--- config.mk ---
export PLATFORM = asap7
export DESIGN_NAME = alu_cmd_sequencer
export DESIGN_NICKNAME = d
export VERILOG_FILES = /design/src/rtl/alu_pkg.sv /design/src/rtl/alu_result_fifo.sv /design/src/rtl/alu_cmd_sequencer.sv
export SDC_FILE = /design/constraint.sdc
export NUM_CORES = 1
export LEC_CHECK = 0
export BUFFER_PORTS_ARGS = -buffer_cell BUFx2_ASAP7_75t_R
export CAP_MARGIN = 20
export CORE_MARGIN = 1.5
export CORE_UTILIZATION = 35
export CORNER = WC
export CTS_CLUSTER_DIAMETER = 15
export DETAILED_ROUTE_END_ITERATION = 12
export GPL_TIMING_DRIVEN = 1
export MAX_ROUTING_LAYER = M5
export PLACE_DENSITY = 0.62
export SYNTH_ARGS = -nofsm -noshare
export SYNTH_HDL_FRONTEND = slang
export SYNTH_HIERARCHICAL = 1
export SYNTH_MINIMUM_KEEP_SIZE = 0
export SYNTH_SLANG_ARGS = --single-unit
--- constraint.sdc ---
# times in ps, capacitances in fF
create_clock -name clk -period 480 [get_ports clk]
set_clock_uncertainty 5 [all_clocks]
set_input_delay 96 -clock clk [delete_from_list [all_inputs] [get_ports clk]]
set_output_delay 96 -clock clk [all_outputs]
set_load 2 [all_outputs]
--- src/rtl/alu_pkg.sv ---
// alu_pkg: opcodes, sequencer state type and helpers shared by the ALU
// front-end and the ALU benches.
package alu_pkg;

  localparam logic [3:0] OP_ADD  = 4'd0;
  localparam logic [3:0] OP_SUB  = 4'd1;
  localparam logic [3:0] OP_MUL  = 4'd2;
  localparam logic [3:0] OP_DIV  = 4'd3;
  localparam logic [3:0] OP_AND  = 4'd4;
  localparam logic [3:0] OP_OR   = 4'd5;
  localparam logic [3:0] OP_NOTA = 4'd6;
  localparam logic [3:0] OP_NOTB = 4'd7;
  localparam logic [3:0] OP_SQA  = 4'd8;
  localparam logic [3:0] OP_SQB  = 4'd9;
  localparam logic [3:0] OP_LT   = 4'd10;
  localparam logic [3:0] OP_EQ   = 4'd11;
  localparam logic [3:0] OP_GT   = 4'd12;
  localparam logic [3:0] OP_LAST = 4'd12;

  // Width of one result FIFO entry: {err, data}
  localparam int RES_W = 9;

  typedef enum logic [1:0] {
    S_OP   = 2'd0,
    S_OPND = 2'd1,
    S_EXEC = 2'd2
  } seq_state_t;

  // Opcodes above OP_LAST have no defined ALU behaviour
  function automatic logic op_is_undefined(input logic [3:0] op);
    return (op > OP_LAST);
  endfunction

endpackage

--- src/rtl/alu_result_fifo.sv ---
// alu_result_fifo: single-clock FIFO with combinational head read from
// registered storage. DEPTH must be a power of two (>= 2) so that the
// pointers wrap naturally. A push while full is dropped even if a pop
// happens in the same cycle; the caller is expected to check full first.
module alu_result_fifo #(
  parameter int WIDTH = 9,
  parameter int DEPTH = 4
) (
  input  logic             clk,
  input  logic             rst,
  input  logic             push,
  input  logic [WIDTH-1:0] push_data,
  input  logic             pop,
  output logic [WIDTH-1:0] pop_data,
  output logic             full,
  output logic             empty
);

  localparam int AW = $clog2(DEPTH);
  localparam int CW = AW + 1;

  logic [WIDTH-1:0] mem_reg [DEPTH];
  logic [AW-1:0]    wr_ptr_reg;
  logic [AW-1:0]    rd_ptr_reg;
  logic [CW-1:0]    count_reg;
  logic             push_ok;
  logic             pop_ok;

  assign full     = (count_reg == CW'(DEPTH));
  assign empty    = (count_reg == '0);
  assign push_ok  = push && !full;
  assign pop_ok   = pop && !empty;
  // Head shows zero when empty so stale storage never leaks out after reset
  assign pop_data = empty ? '0 : mem_reg[rd_ptr_reg];

  // Storage write; contents need no reset because empty masks the head
  always_ff @(posedge clk) begin
    if (push_ok) begin
      mem_reg[wr_ptr_reg] <= push_data;
    end
  end

  // Pointer and occupancy bookkeeping
  always_ff @(posedge clk) begin
    if (rst) begin
      wr_ptr_reg <= '0;
      rd_ptr_reg <= '0;
      count_reg  <= '0;
    end else begin
      if (push_ok) begin
        wr_ptr_reg <= wr_ptr_reg + 1'b1;
      end
      if (pop_ok) begin
        rd_ptr_reg <= rd_ptr_reg + 1'b1;
      end
      if (push_ok && !pop_ok) begin
        count_reg <= count_reg + 1'b1;
      end else if (pop_ok && !push_ok) begin
        count_reg <= count_reg - 1'b1;
      end
    end
  end

endmodule

--- src/rtl/alu_cmd_sequencer.sv ---
// alu_cmd_sequencer: decodes two-byte commands (header opcode, then A/B
// operand byte), drives registered operands into the 4-bit ALU and queues
// {err, result} into a result FIFO. Opcodes above OP_LAST are reported as
// errors with zero data.
// Optional build macro ALU_SEQ_DIVZERO_GUARD_EN: divide by zero pushes
// data 8'hFF with err set instead of the raw ALU value.
module alu_cmd_sequencer
  import alu_pkg::*;
#(
  parameter int FIFO_DEPTH = 4
) (
  input  logic       clk,
  input  logic       rst,
  input  logic [7:0] in_data,
  input  logic       in_valid,
  output logic       in_ready,
  output logic [3:0] alu_op,
  output logic [3:0] alu_a,
  output logic [3:0] alu_b,
  input  logic [7:0] alu_result,
  output logic [7:0] out_data,
  output logic       out_err,
  output logic       out_valid,
  input  logic       out_ready,
  output logic       busy
);

  seq_state_t       state_reg;
  seq_state_t       state_next;
  logic [3:0]       hdr_op_reg;
  logic [3:0]       alu_op_reg;
  logic [3:0]       alu_a_reg;
  logic [3:0]       alu_b_reg;
  logic             in_fire;
  logic             fifo_push;
  logic             fifo_full;
  logic             fifo_empty;
  logic [RES_W-1:0] push_word;
  logic [RES_W-1:0] head_word;

  assign in_fire = in_valid && in_ready;

  // FSM state register
  always_ff @(posedge clk) begin
    if (rst) begin
      state_reg <= S_OP;
    end else begin
      state_reg <= state_next;
    end
  end

  // FSM next-state: header, operand, then wait for FIFO room
  always_comb begin
    state_next = state_reg;
    case (state_reg)
      S_OP:    if (in_fire) state_next = S_OPND;
      S_OPND:  if (in_fire) state_next = S_EXEC;
      S_EXEC:  if (!fifo_full) state_next = S_OP;
      default: state_next = S_OP;
    endcase
  end

  // FSM outputs depend on state (and FIFO room for the push) only
  always_comb begin
    in_ready  = 1'b0;
    fifo_push = 1'b0;
    case (state_reg)
      S_OP, S_OPND: in_ready = 1'b1;
      S_EXEC:       fifo_push = !fifo_full;
      default:      in_ready = 1'b0;
    endcase
  end

  // Header latch and ALU operand registers; ALU inputs move only on byte 1
  always_ff @(posedge clk) begin
    if (rst) begin
      hdr_op_reg <= '0;
      alu_op_reg <= '0;
      alu_a_reg  <= '0;
      alu_b_reg  <= '0;
    end else if (in_fire) begin
      if (state_reg == S_OP) begin
        hdr_op_reg <= in_data[7:4];
      end else if (state_reg == S_OPND) begin
        alu_op_reg <= hdr_op_reg;
        alu_a_reg  <= in_data[7:4];
        alu_b_reg  <= in_data[3:0];
      end
    end
  end

  // Build the FIFO entry from the ALU result and the opcode filter
  always_comb begin
    push_word = {1'b0, alu_result};
    if (op_is_undefined(alu_op_reg)) begin
      push_word = {1'b1, 8'h00};
    end
`ifdef ALU_SEQ_DIVZERO_GUARD_EN
    else if (alu_op_reg == OP_DIV && alu_b_reg == 4'd0) begin
      push_word = {1'b1, 8'hFF};
    end
`endif
  end

  alu_result_fifo #(
    .WIDTH (RES_W),
    .DEPTH (FIFO_DEPTH)
  ) u_fifo (
    .clk       (clk),
    .rst       (rst),
    .push      (fifo_push),
    .push_data (push_word),
    .pop       (out_ready),
    .pop_data  (head_word),
    .full      (fifo_full),
    .empty     (fifo_empty)
  );

  assign alu_op    = alu_op_reg;
  assign alu_a     = alu_a_reg;
  assign alu_b     = alu_b_reg;
  assign out_data  = head_word[7:0];
  assign out_err   = head_word[8];
  assign out_valid = !fifo_empty;
  assign busy      = (state_reg != S_OP) || !fifo_empty;

endmodule

==> out/qor.txt, run 1 <==
Global Route Usage Sum = 6.809%
Max Cap Viol = 0
startpoint class of the critical path = flop
WHS Path Cells = 2
Tcrit/Tclk final = 99.76%
CP endpoint kind = output port
slew at the pin closest to its max-slew limit = 149.4 ps
Post-Syn Nets = 377
Max FO, Critical Path = 36
final-stage net count = 421
routed vias/inst = 6.155
Reg2Reg Setup Slack = 17 ps
chip width = 14.27 µm
Avg Cell Area, Syn = 0.1245 µm²
CP peak stage delay = 92 ps
core area = 124.3 µm²
FF-to-FF Start = u_fifo/count_reg[1]
Leak Pwr = 0.6886 µW
H-tree Lvls = 3
Synth cell types = 31
vias in the first global route = 2930
largest net degree at the start of global routing = 37
root buffer cell = BUFx4
yosys warns = 33
switching part of the total = 23.71%
final hold violations = 0
Clk Latency, worst-skew pair = 88 ps
Int Pwr = 206.4 µW
total length of routed wires = 843 µm
top-area cell type share of the netlist area = 41.33%
chip height = 14.27 µm
Placed Cells = 465
Rows = 41
layout cell share with drive strength beyond 1 = 34.49%
drt wl/cell = 1.738 µm
Synth Instances = 357
R2R depth = 8
FF-to-FF End = u_fifo/mem_reg[1][7]
Seq pwr share = 53.5%
Worst slew margin = 53.30%
crit-path cells = BUFx12f, NAND2x1, OA211x2, OA21x2, BUFx2
Non-Filler Instances = 485
area post-placement = 48.30 µm²
Largest register FFs = 36
Vias = 2985
net switching power = 64.35 µW
Initial Util = 35.75%
WS Path Type = reg -> out
PD cells = 5350 nW/µm²
clock group share of total power = 31.1%
clk sinks = 63
first-pass GRT wire length = 1392 µm
DRT iter0 DRCs = 52
Setup Slack @ Placement = 32.33 ps
Mapped Area = 44.45 µm²
critical path's slowest cell = DFFHQNx2
DP HPWL = 593.2 µm
combinational power share = 15.4%
design area = 50.74 µm²
Tot Pwr = 271.4 µW
final setup fails = 0
DR DRC count = 0
worst hold path type = in -> reg
post-synthesis sequential element count = 63
main flop type after synthesis = DFFHQNx1
Max rail drop VDD = 2.927 mV
Area Overhead vs Synth = 14.14%
antenna fix cells = 0
Antenna Nets Post-Route = 0
Layout fillers = 633
Max Root-Sink Buffers = 2
TNS Setup = 0 ps
CP required = 379 ps
WP data arrival = 378 ps
CTS tree = done
Worst-path clk slew = 30 ps
worst hold path startpoint = in_data[7]
WHS Endpoint = hdr_op_reg[3]
max-slew violations = 0
PnR worst setup slack = 1.160 ps
I/O pin count = 44
min Tclk post-route = 478.8 ps
RSZ-0062 raised after global routing = yes
Num CTS Buffers = 9
DR pass1 iterations = 3
Yosys top cell by area = DFFHQNx1
outcome = completed
die area = 203.6 µm²
Area contributors post-synth = DFFHQNx1 41%, AO21x1 8.9%, OA211x2 7.3%
global route total overflow = 0
Hold Buf Count CTS = 0
Max Fclk = 2088 MHz
Port Buffers = 43
RD Place Congestion = 0.5318
sequential-to-total area share from yosys stat = 41.33%
Async SR Flop Fraction = 0%
-- through the flow --
step	hold WS (ps)	utilization (%)
floorplan	74.28	-
global placement	78.32	38.85
detailed placement	78.58	38.85
CTS	48.47	40.67
global route	44.24	40.81
finish	51.09	40.81
-- worst max-delay path by stage --
stage                                   start                    to  slack [ps]  cells past startpoint
final                                    flop           out_data[1]           1                      5
after global placement    u_fifo/count_reg[0]  u_fifo/mem_reg[1][7]          42                      7
after detailed placement  u_fifo/count_reg[0]  u_fifo/mem_reg[1][3]          32                      7
after global routing                     flop           out_data[1]         -15                      5
after CTS                                flop           out_data[1]           2                      5
after floorplan           u_fifo/count_reg[0]  u_fifo/mem_reg[3][6]          29                      9
-- Yosys cell counts, types with 2 or more instances --
| cell | number |
|---|---|
| AND2x2 | 11 |
| AND3x1 | 23 |
| AND4x1 | 4 |
| AND5x1 | 8 |
| AO21x1 | 45 |
| AOI211x1 | 4 |
| AOI21x1 | 4 |
| BUFx2 | 16 |
| BUFx3 | 6 |
| BUFx6f | 3 |
| DFFHQNx1 | 63 |
| INVx1 | 53 |
| INVx3 | 2 |
| NAND2x1 | 27 |
| NOR2x1 | 27 |
| OA211x2 | 28 |
| OA21x2 | 12 |
| OAI21x1 | 2 |
| OR2x2 | 3 |
| OR3x1 | 4 |
| XOR2x2 | 2 |
-- layout make-up --
cell class / count / area (µm²) / area share (%)
repair buffers: 59 / 4.753 / 9.368
well taps: 82 / 2.391 / 4.713
inverters: 56 / 2.610 / 5.144
clock buffers: 13 / 1.516 / 2.989
flip-flops and latches: 63 / 18.39 / 36.24
multi-input cells: 212 / 21.08 / 41.55
-- metal layers --
| metal | routed length (µm) | GRT usage [%] |
|---|---|---|
| M5 | 28 | 1.790 |
| M6 | 0 | - |
| M7 | 0 | - |
| M4 | 49 | 2.092 |
| M3 | 387 | 9.753 |
| M2 | 377 | 11.99 |
-- kinds of logic after synthesis --
group | share of synthesized area, %
compound gates | 22.43
xor+xnor | 1.082
buf+inv | 11.25
flops | 41.33
simple gates | 23.91
-- worst max-delay path: cells and delay by family (launching register included) --
kind / cells / cell delay (ps)
AOI/OAI and AO/OA: 2 / 93
DFF: 1 / 92
buffers and inverters: 2 / 78
and+or+nand+nor: 1 / 17
-- placed cells by master (no fill, tap or decap) --
master    instances
BUFx2            53
INVx8             1
BUFx3             3
OA211x2          28
INVx3             2
AOI211x1          4
NAND2x2           1
INVx1            53
OR2x6             1
OA21x2           12
OR3x1             4
BUFx6f            3
BUFx4f            1
AO21x1           45
XNOR2x2           1
BUFx12f           1
OAI21x1           2
OR2x4             1
AND5x1            8
AND2x4            1
DFFHQNx2          1
XOR2x2            2
DFFHQNx1         62
AOI21x1           4
OR2x2             3
NOR2x1           27
BUFx10            2
AND3x1           23
OR3x2             1
AND4x1            4
NAND3x2           1
BUFx4             9
AND2x2           11
AOI22x1           1
NAND2x1          27
-- what timing repair did --
item / 4_1_cts / 5_1_grt
gates resized for setup: 6 / 2
hold endpoints to repair: 0 / 0
pin swaps: 1 / 1
setup buffers: 6 / 2
setup endpoints to repair: 10 / 10
-- power by group through the flow --
stage | Sequential [µW] | Combinational, µW | Clock [µW]
final | 145 | 41.8 | 84.5
after global placement | 150 | 41.0 | 0
after floorplan | 149 | 35.7 | 0
after CTS | 145 | 41.8 | 85.5
after global routing | 146 | 44.4 | 89.9
after detailed placement | 150 | 41.3 | 0
No activity file was read; power rests on OpenSTA's default activity.
==> run 2, diff against run 1 <==
ABC_AREA = 1   (was default)
PLACE_DENSITY = 0.55   (was 0.62)
==> run 2 against run 1 <==
  * Sequential share of layout area fell by 2.6 points
  * Setup slack improved by 8.9 ps
  * Global-route usage rose by 0.65 points
  * Flip-flop and latch count did not move
  * Area after synthesis rose by 6.8%
  * Critical path depth rose by 1
  * Cell count rose by 6.6%
  * Hold slack got worse by 14 ps
  * Cell area rose by 7.5%
  * Synthesized cell count rose by 3.6%
  * Largest cell class unchanged
==> out/qor.txt, run 2 <==
outcome = completed
area post-placement = 52.18 µm² (+8.0%)
max-slew violations = 0 (unchanged)
Area contributors post-synth = DFFHQNx1 39%, OAI21x1 14%, AO21x1 12%
post-synthesis sequential element count = 63 (unchanged)
Worst slew margin = 29.10% (-24 points)
Initial Util = 36.05% (+0.29 points)
Max rail drop VDD = 1.431 mV (-51%)
main flop type after synthesis = DFFHQNx1
die area = 214.4 µm² (+5.3%)
sequential-to-total area share from yosys stat = 38.71% (-2.6 points)
layout cell share with drive strength beyond 1 = 24.94% (-9.5 points)
yosys warns = 33 (unchanged)
DR DRC count = 0 (unchanged)
Largest register FFs = 36 (unchanged)
final setup fails = 0 (unchanged)
DRT iter0 DRCs = 51 (-1.9%)
WP data arrival = 369 ps (-9 ps)
design area = 54.54 µm² (+7.5%)
Sequential cell area = 18.37 µm² (about the same)
global route total overflow = 0 (unchanged)
Placed Cells = 495 (+6.5%)
final-stage net count = 449 (+6.7%)
CP peak stage delay = 90 ps (-2 ps)
crit-path cells = BUFx3, INVx6, AO21x1, AO21x1, AOI21x1, BUFx3
main combinational cell family by area after synthesis = compound AO/OA/AOI/OAI gates
Yosys top cell by area = DFFHQNx1
simple-gate share of the synthesized area = 16.99% (-6.9 points)
WS Path Type = reg -> out
Vias = 3170 (+6.2%)
CP top delay family = compound AO/OA/AOI/OAI gates
vias in the first global route = 3198 (+9.1%)
Max Fclk = 2128 MHz (+1.9%)
Compound-Gate Fraction of Synth Area = 33.36% (+11 points)
RD Place Congestion = 0.5283 (-0.66%)
PnR worst setup slack = 10.04 ps (+8.883 ps)
Avg Cell Area, Syn = 0.1283 µm² (+3.0%)
Leak Pwr = 0.6556 µW (-4.8%)
core area = 131.7 µm² (+5.9%)
chip height = 14.64 µm (+2.6%)
first-pass GRT wire length = 1564 µm (+12%)
Global Route Usage Sum = 7.462% (+0.65 points)
Max FO, Critical Path = 15 (-58%)
Async SR Flop Fraction = 0% (unchanged)
Mapped Area = 47.46 µm² (+6.8%)
worst hold path type = in -> reg
DP HPWL = 676.9 µm (+14%)
startpoint class of the critical path = flop
worst path bufs/invs = 3 (+1)
critical path's slowest cell = DFFHQNx1
Antenna Nets Post-Route = 0 (unchanged)
Post-Syn Nets = 390 (+3.4%)
slew at the pin closest to its max-slew limit = 226.9 ps (+77.45 ps)
post-synthesis adder-cell area fraction = 0% (unchanged)
Port Buffers = 43 (unchanged)
Commonest cells post-synth = 63 x AO21x1, 63 x DFFHQNx1, 57 x OAI21x1
antenna fix cells = 0 (unchanged)
root buffer cell = BUFx4
top-area cell type share of the netlist area = 38.71% (-2.6 points)
most frequent cells in the layout = 63 x DFFHQNx1, 63 x AO21x1, 57 x OAI21x1, 57 x BUFx2, 54 x INVx1
total length of routed wires = 938 µm (+11%)
Num CTS Buffers = 9 (unchanged)
final hold violations = 0 (unchanged)
Rows = 42 (+2.4%)
Tcrit/Tclk final = 97.91% (-1.9 points)
CP endpoint kind = output port
Synth Instances = 370 (+3.6%)
chip width = 14.64 µm (+2.6%)
I/O pin count = 44 (unchanged)
Setup Slack @ Placement = 33.21 ps (+0.8710 ps)
Worst-path clk slew = 31 ps (about the same)
Max Root-Sink Buffers = 2 (unchanged)
drt wl/cell = 1.814 µm (+4.4%)
min Tclk post-route = 470.0 ps (-8.883 ps)
XOR/XNOR Fraction of Synth Area = 0.6759% (-0.41 points)
DR pass1 iterations = 3 (unchanged)
CTS tree = done
PD cells = 5909 nW/µm² (+10%)
clk sinks = 63 (unchanged)
Synth cell types = 27 (-13%)
Non-Filler Instances = 517 (+6.6%)
smallest hold slack = 37.15 ps (-13.93 ps)
largest net degree at the start of global routing = 19 (-49%)
Hold Buf Count CTS = 0 (unchanged)
H-tree Lvls = 3 (unchanged)
Clk Latency, worst-skew pair = 89 ps (about the same)
Max Cap Viol = 0 (unchanged)
area occupied by multi-input gates = 24.28 µm² (+15%)
routed vias/inst = 6.132 (-0.38%)
Layout fillers = 701 (+11%)
Area Overhead vs Synth = 14.93%
CP required = 379 ps (about the same)
run 2: cell count changes after synthesis, sizes merged, moves of 13 or more:
| cell | delta |
|---|---|
| AO21 | +18 |
| OA211 | -28 |
| OAI21 | +55 |
| NAND3 | +13 |
| AOI21 | +24 |
| AND3 | -18 |
run 2: worst register-to-register path, stage delays in order (launching register included):
cell      delay [ps]
DFFHQNx1          96
NAND2x2           37
NOR2x1            25
INVx1             20
AND3x1            47
OAI21x1           40
NOR2x2            53
BUFx3             62
AO21x1            42
OAI21x1           19
run 2: cells by family after synthesis:
logic type | count (synthesis)
buffers and inverters | 79
xor gates and xnor gates | 2
and+or+nand+nor | 74
AOI/OAI and AO/OA | 152
DFF | 63
run 2: power breakdown:
group / internal (µW) / leakage, µW / switching (µW)
Combinational: 42.8 / 0.445 / 52.6
Sequential: 141 / 0.188 / 6.15
Clock: 35.8 / 0.0227 / 43.7
Total: 219 / 0.656 / 102
run 2: area by class of cell:
class,instances,area share (%)
flip-flops and latches,63,33.68
multi-input cells,228,44.51
clock inverters,3,0.4010
repair buffers,68,9.623
clock buffers,12,2.245
inverters,59,5.052
well taps,84,4.491
run 2: metal layers:
layer | up-vias | routed length [µm] | global-route usage (%)
M1 | 1327 | - | -
M2 | 1685 | 386 | 12.43
M3 | 125 | 460 | 11.44
M4 | 33 | 57 | 2.149
M5 | 0 | 33 | 1.903
M6 | 0 | 0 | -
M7 | - | 0 | -
run 2: stage by stage:
stage	setup TNS [ps]	util [%]	total power, µW
floorplan	0	-	224.9
global placement	0	39.63	242.3
detailed placement	0	39.63	242.8
CTS	-5.909	40.75	320.0
global route	-12.75	41.43	334.0
finish	0	41.43	322.3
run 2: final timing paths:
path | start | cells after the start | slack, ps | endpoint
setup / recovery | flop | 6 | 10 | out_data[4]
setup reg to reg | u_fifo/count_reg[0] | 9 | 28 | u_fifo/mem_reg[1][6]
hold reg to reg | u_fifo/mem_reg[3][8] | 2 | 88 | u_fifo/mem_reg[3][8]
hold / removal | in_data[5] | 3 | 37 | hdr_op_reg[1]
run 2: timing repair:
action                                  CTS  global route
pin swaps                                 0             1
setup buffers                             0             8
gates cloned                              0             0
endpoints found under the setup margin   10            31
resized for setup                         5            15
==> run 3, diff against run 2 <==
PLACE_DENSITY = default   (was 0.55)
==> run 3 against run 2 <==
  * Clock-buffer cell count rose by 1
  * Setup slack gained 2.7 ps
  * Critical path depth decreased by 1
  * Largest cell class unchanged
  * Maximum frequency up 0.57%
  * Flip-flop and latch count stayed put
  * Register-to-register slack got worse by 2 ps
  * Sequential share of layout area up 0.17 points
  * Combinational power down 2%
==> out/qor.txt, run 3 (synthesized netlist as in run 2, its figures left out) <==
Max Root-Sink Buffers = 2 (unchanged)
Global Route Usage Sum = 6.994% (-0.47 points)
chip width = 14.64 µm (unchanged)
Max Fclk = 2140 MHz (+0.57%)
Vias = 3190 (+0.63%)
Clk Latency, worst-skew pair = 89 ps (about the same)
Initial Util = 36.05% (unchanged)
DP HPWL = 674.3 µm (-0.38%)
most frequent cells in the layout = 63 x DFFHQNx1, 63 x AO21x1, 57 x OAI21x1, 57 x BUFx2, 54 x INVx1
WP data arrival = 366 ps (-3 ps)
Max rail drop VDD = 1.592 mV (+11%)
WS Path Type = reg -> out
Rows = 42 (unchanged)
DR pass1 iterations = 3 (unchanged)
RD Place Congestion = 0.5475 (+3.6%)
DR DRC count = 0 (unchanged)
min Tclk post-route = 467.3 ps (-2.675 ps)
PD cells = 5997 nW/µm² (+1.5%)
Num CTS Buffers = 9 (unchanged)
DRT iter0 DRCs = 82 (+61%)
antenna fix cells = 0 (unchanged)
total length of routed wires = 922 µm (-1.7%)
worst hold path type = in -> reg
Setup Slack @ Placement = 20.57 ps (-12.64 ps)
Port Buffers = 43 (unchanged)
CP endpoint kind = output port
global route total overflow = 0 (unchanged)
routed vias/inst = 6.230 (+1.6%)
Largest register FFs = 36 (unchanged)
core area = 131.7 µm² (unchanged)
first-pass GRT wire length = 1453 µm (-7.1%)
Tcrit/Tclk final = 97.35% (-0.56 points)
Final Util = 41.22% (-0.21 points)
PnR worst setup slack = 12.72 ps (+2.675 ps)
CP required = 379 ps (about the same)
die area = 214.4 µm² (unchanged)
Worst slew margin = 48.85% (+20 points)
I/O pin count = 44 (unchanged)
Worst-path clk slew = 30 ps (about the same)
Area Overhead vs Synth = 14.35%
vias in the first global route = 2986 (-6.6%)
largest net degree at the start of global routing = 19 (unchanged)
CTS tree = done
Hold Buf Count CTS = 0 (unchanged)
final-stage net count = 446 (-0.67%)
root buffer cell = BUFx4
layout cell share with drive strength beyond 1 = 23.83% (-1.1 points)
max-slew violations = 0 (unchanged)
clk sinks = 63 (unchanged)
H-tree Lvls = 3 (unchanged)
Layout fillers = 669 (-4.6%)
startpoint class of the critical path = flop
chip height = 14.64 µm (unchanged)
final hold violations = 0 (unchanged)
Max FO, Critical Path = 9 (-6)
Max Cap Viol = 0 (unchanged)
Leak Pwr = 0.6488 µW (-1.0%)
drt wl/cell = 1.801 µm (-0.75%)
final setup fails = 0 (unchanged)
outcome = completed
Antenna Nets Post-Route = 0 (unchanged)
slew at the pin closest to its max-slew limit = 163.7 ps (-63.20 ps)
RSZ-0062 raised after global routing = yes
## run 3: final timing paths
| kind | from | end | slack, ps | cells after the start |
|---|---|---|---|---|
| worst max-delay path | u_fifo/count_reg[0] | out_data[6] | 13 | 5 |
| worst min-delay path | rst | u_fifo/count_reg[0] | 23 | 2 |
| worst max register to register | u_fifo/count_reg[0] | u_fifo/mem_reg[1][6] | 26 | 8 |
| worst min register to register | u_fifo/mem_reg[1][1] | u_fifo/mem_reg[1][1] | 89 | 2 |
## run 3: area by class of cell
type                    count  area (µm²)  area share [%]
multi-input cells         228       24.22           44.63
clock buffers              13       1.516           2.794
repair buffers             65       5.016           9.242
inverters                  59       2.697           4.970
flip-flops and latches     63       18.37           33.85
well taps                  84       2.449           4.514
## run 3: critical path, cell delays in order (launching register included)
cell and delay, ps:
DFFHQNx1 95, NAND2x2 42, NOR2x1 32, BUFx6f 41, AOI21x1 29, BUFx3 35
## run 3: timing repair
| item | in CTS | in global routing |
|---|---|---|
| gates resized for setup | 5 | 8 |
| endpoints found under the setup margin | 10 | 11 |
| setup buffers | 2 | 4 |
| pin swaps | 0 | 2 |
## run 3: per-layer routing
metal | global-route usage [%] | wire [µm] | vias up
M1 | - | - | 1319
M2 | 12.05 | 391 | 1714
M3 | 10.29 | 428 | 127
M4 | 2.446 | 75 | 30
M5 | 1.461 | 26 | 0
M6 | - | 0 | 0
M7 | - | 0 | -
## run 3: stage by stage
step	instance area (µm²)	std cells	hold WS (ps)	setup TNS, ps	power, µW
floorplan	47.46	370	82.32	0	224.9
global placement	52.14	494	87.63	0	242.0
detailed placement	52.14	494	88.45	0	242.5
CTS	53.83	508	21.61	0	324.7
global route	54.27	512	20.10	-3.234	336.7
finish	54.27	512	22.94	0	325.5
## run 3: where the power goes
part           switching, µW  internal (µW)
clock network           40.0           44.4
registers               6.16            141
logic                   51.6           41.9
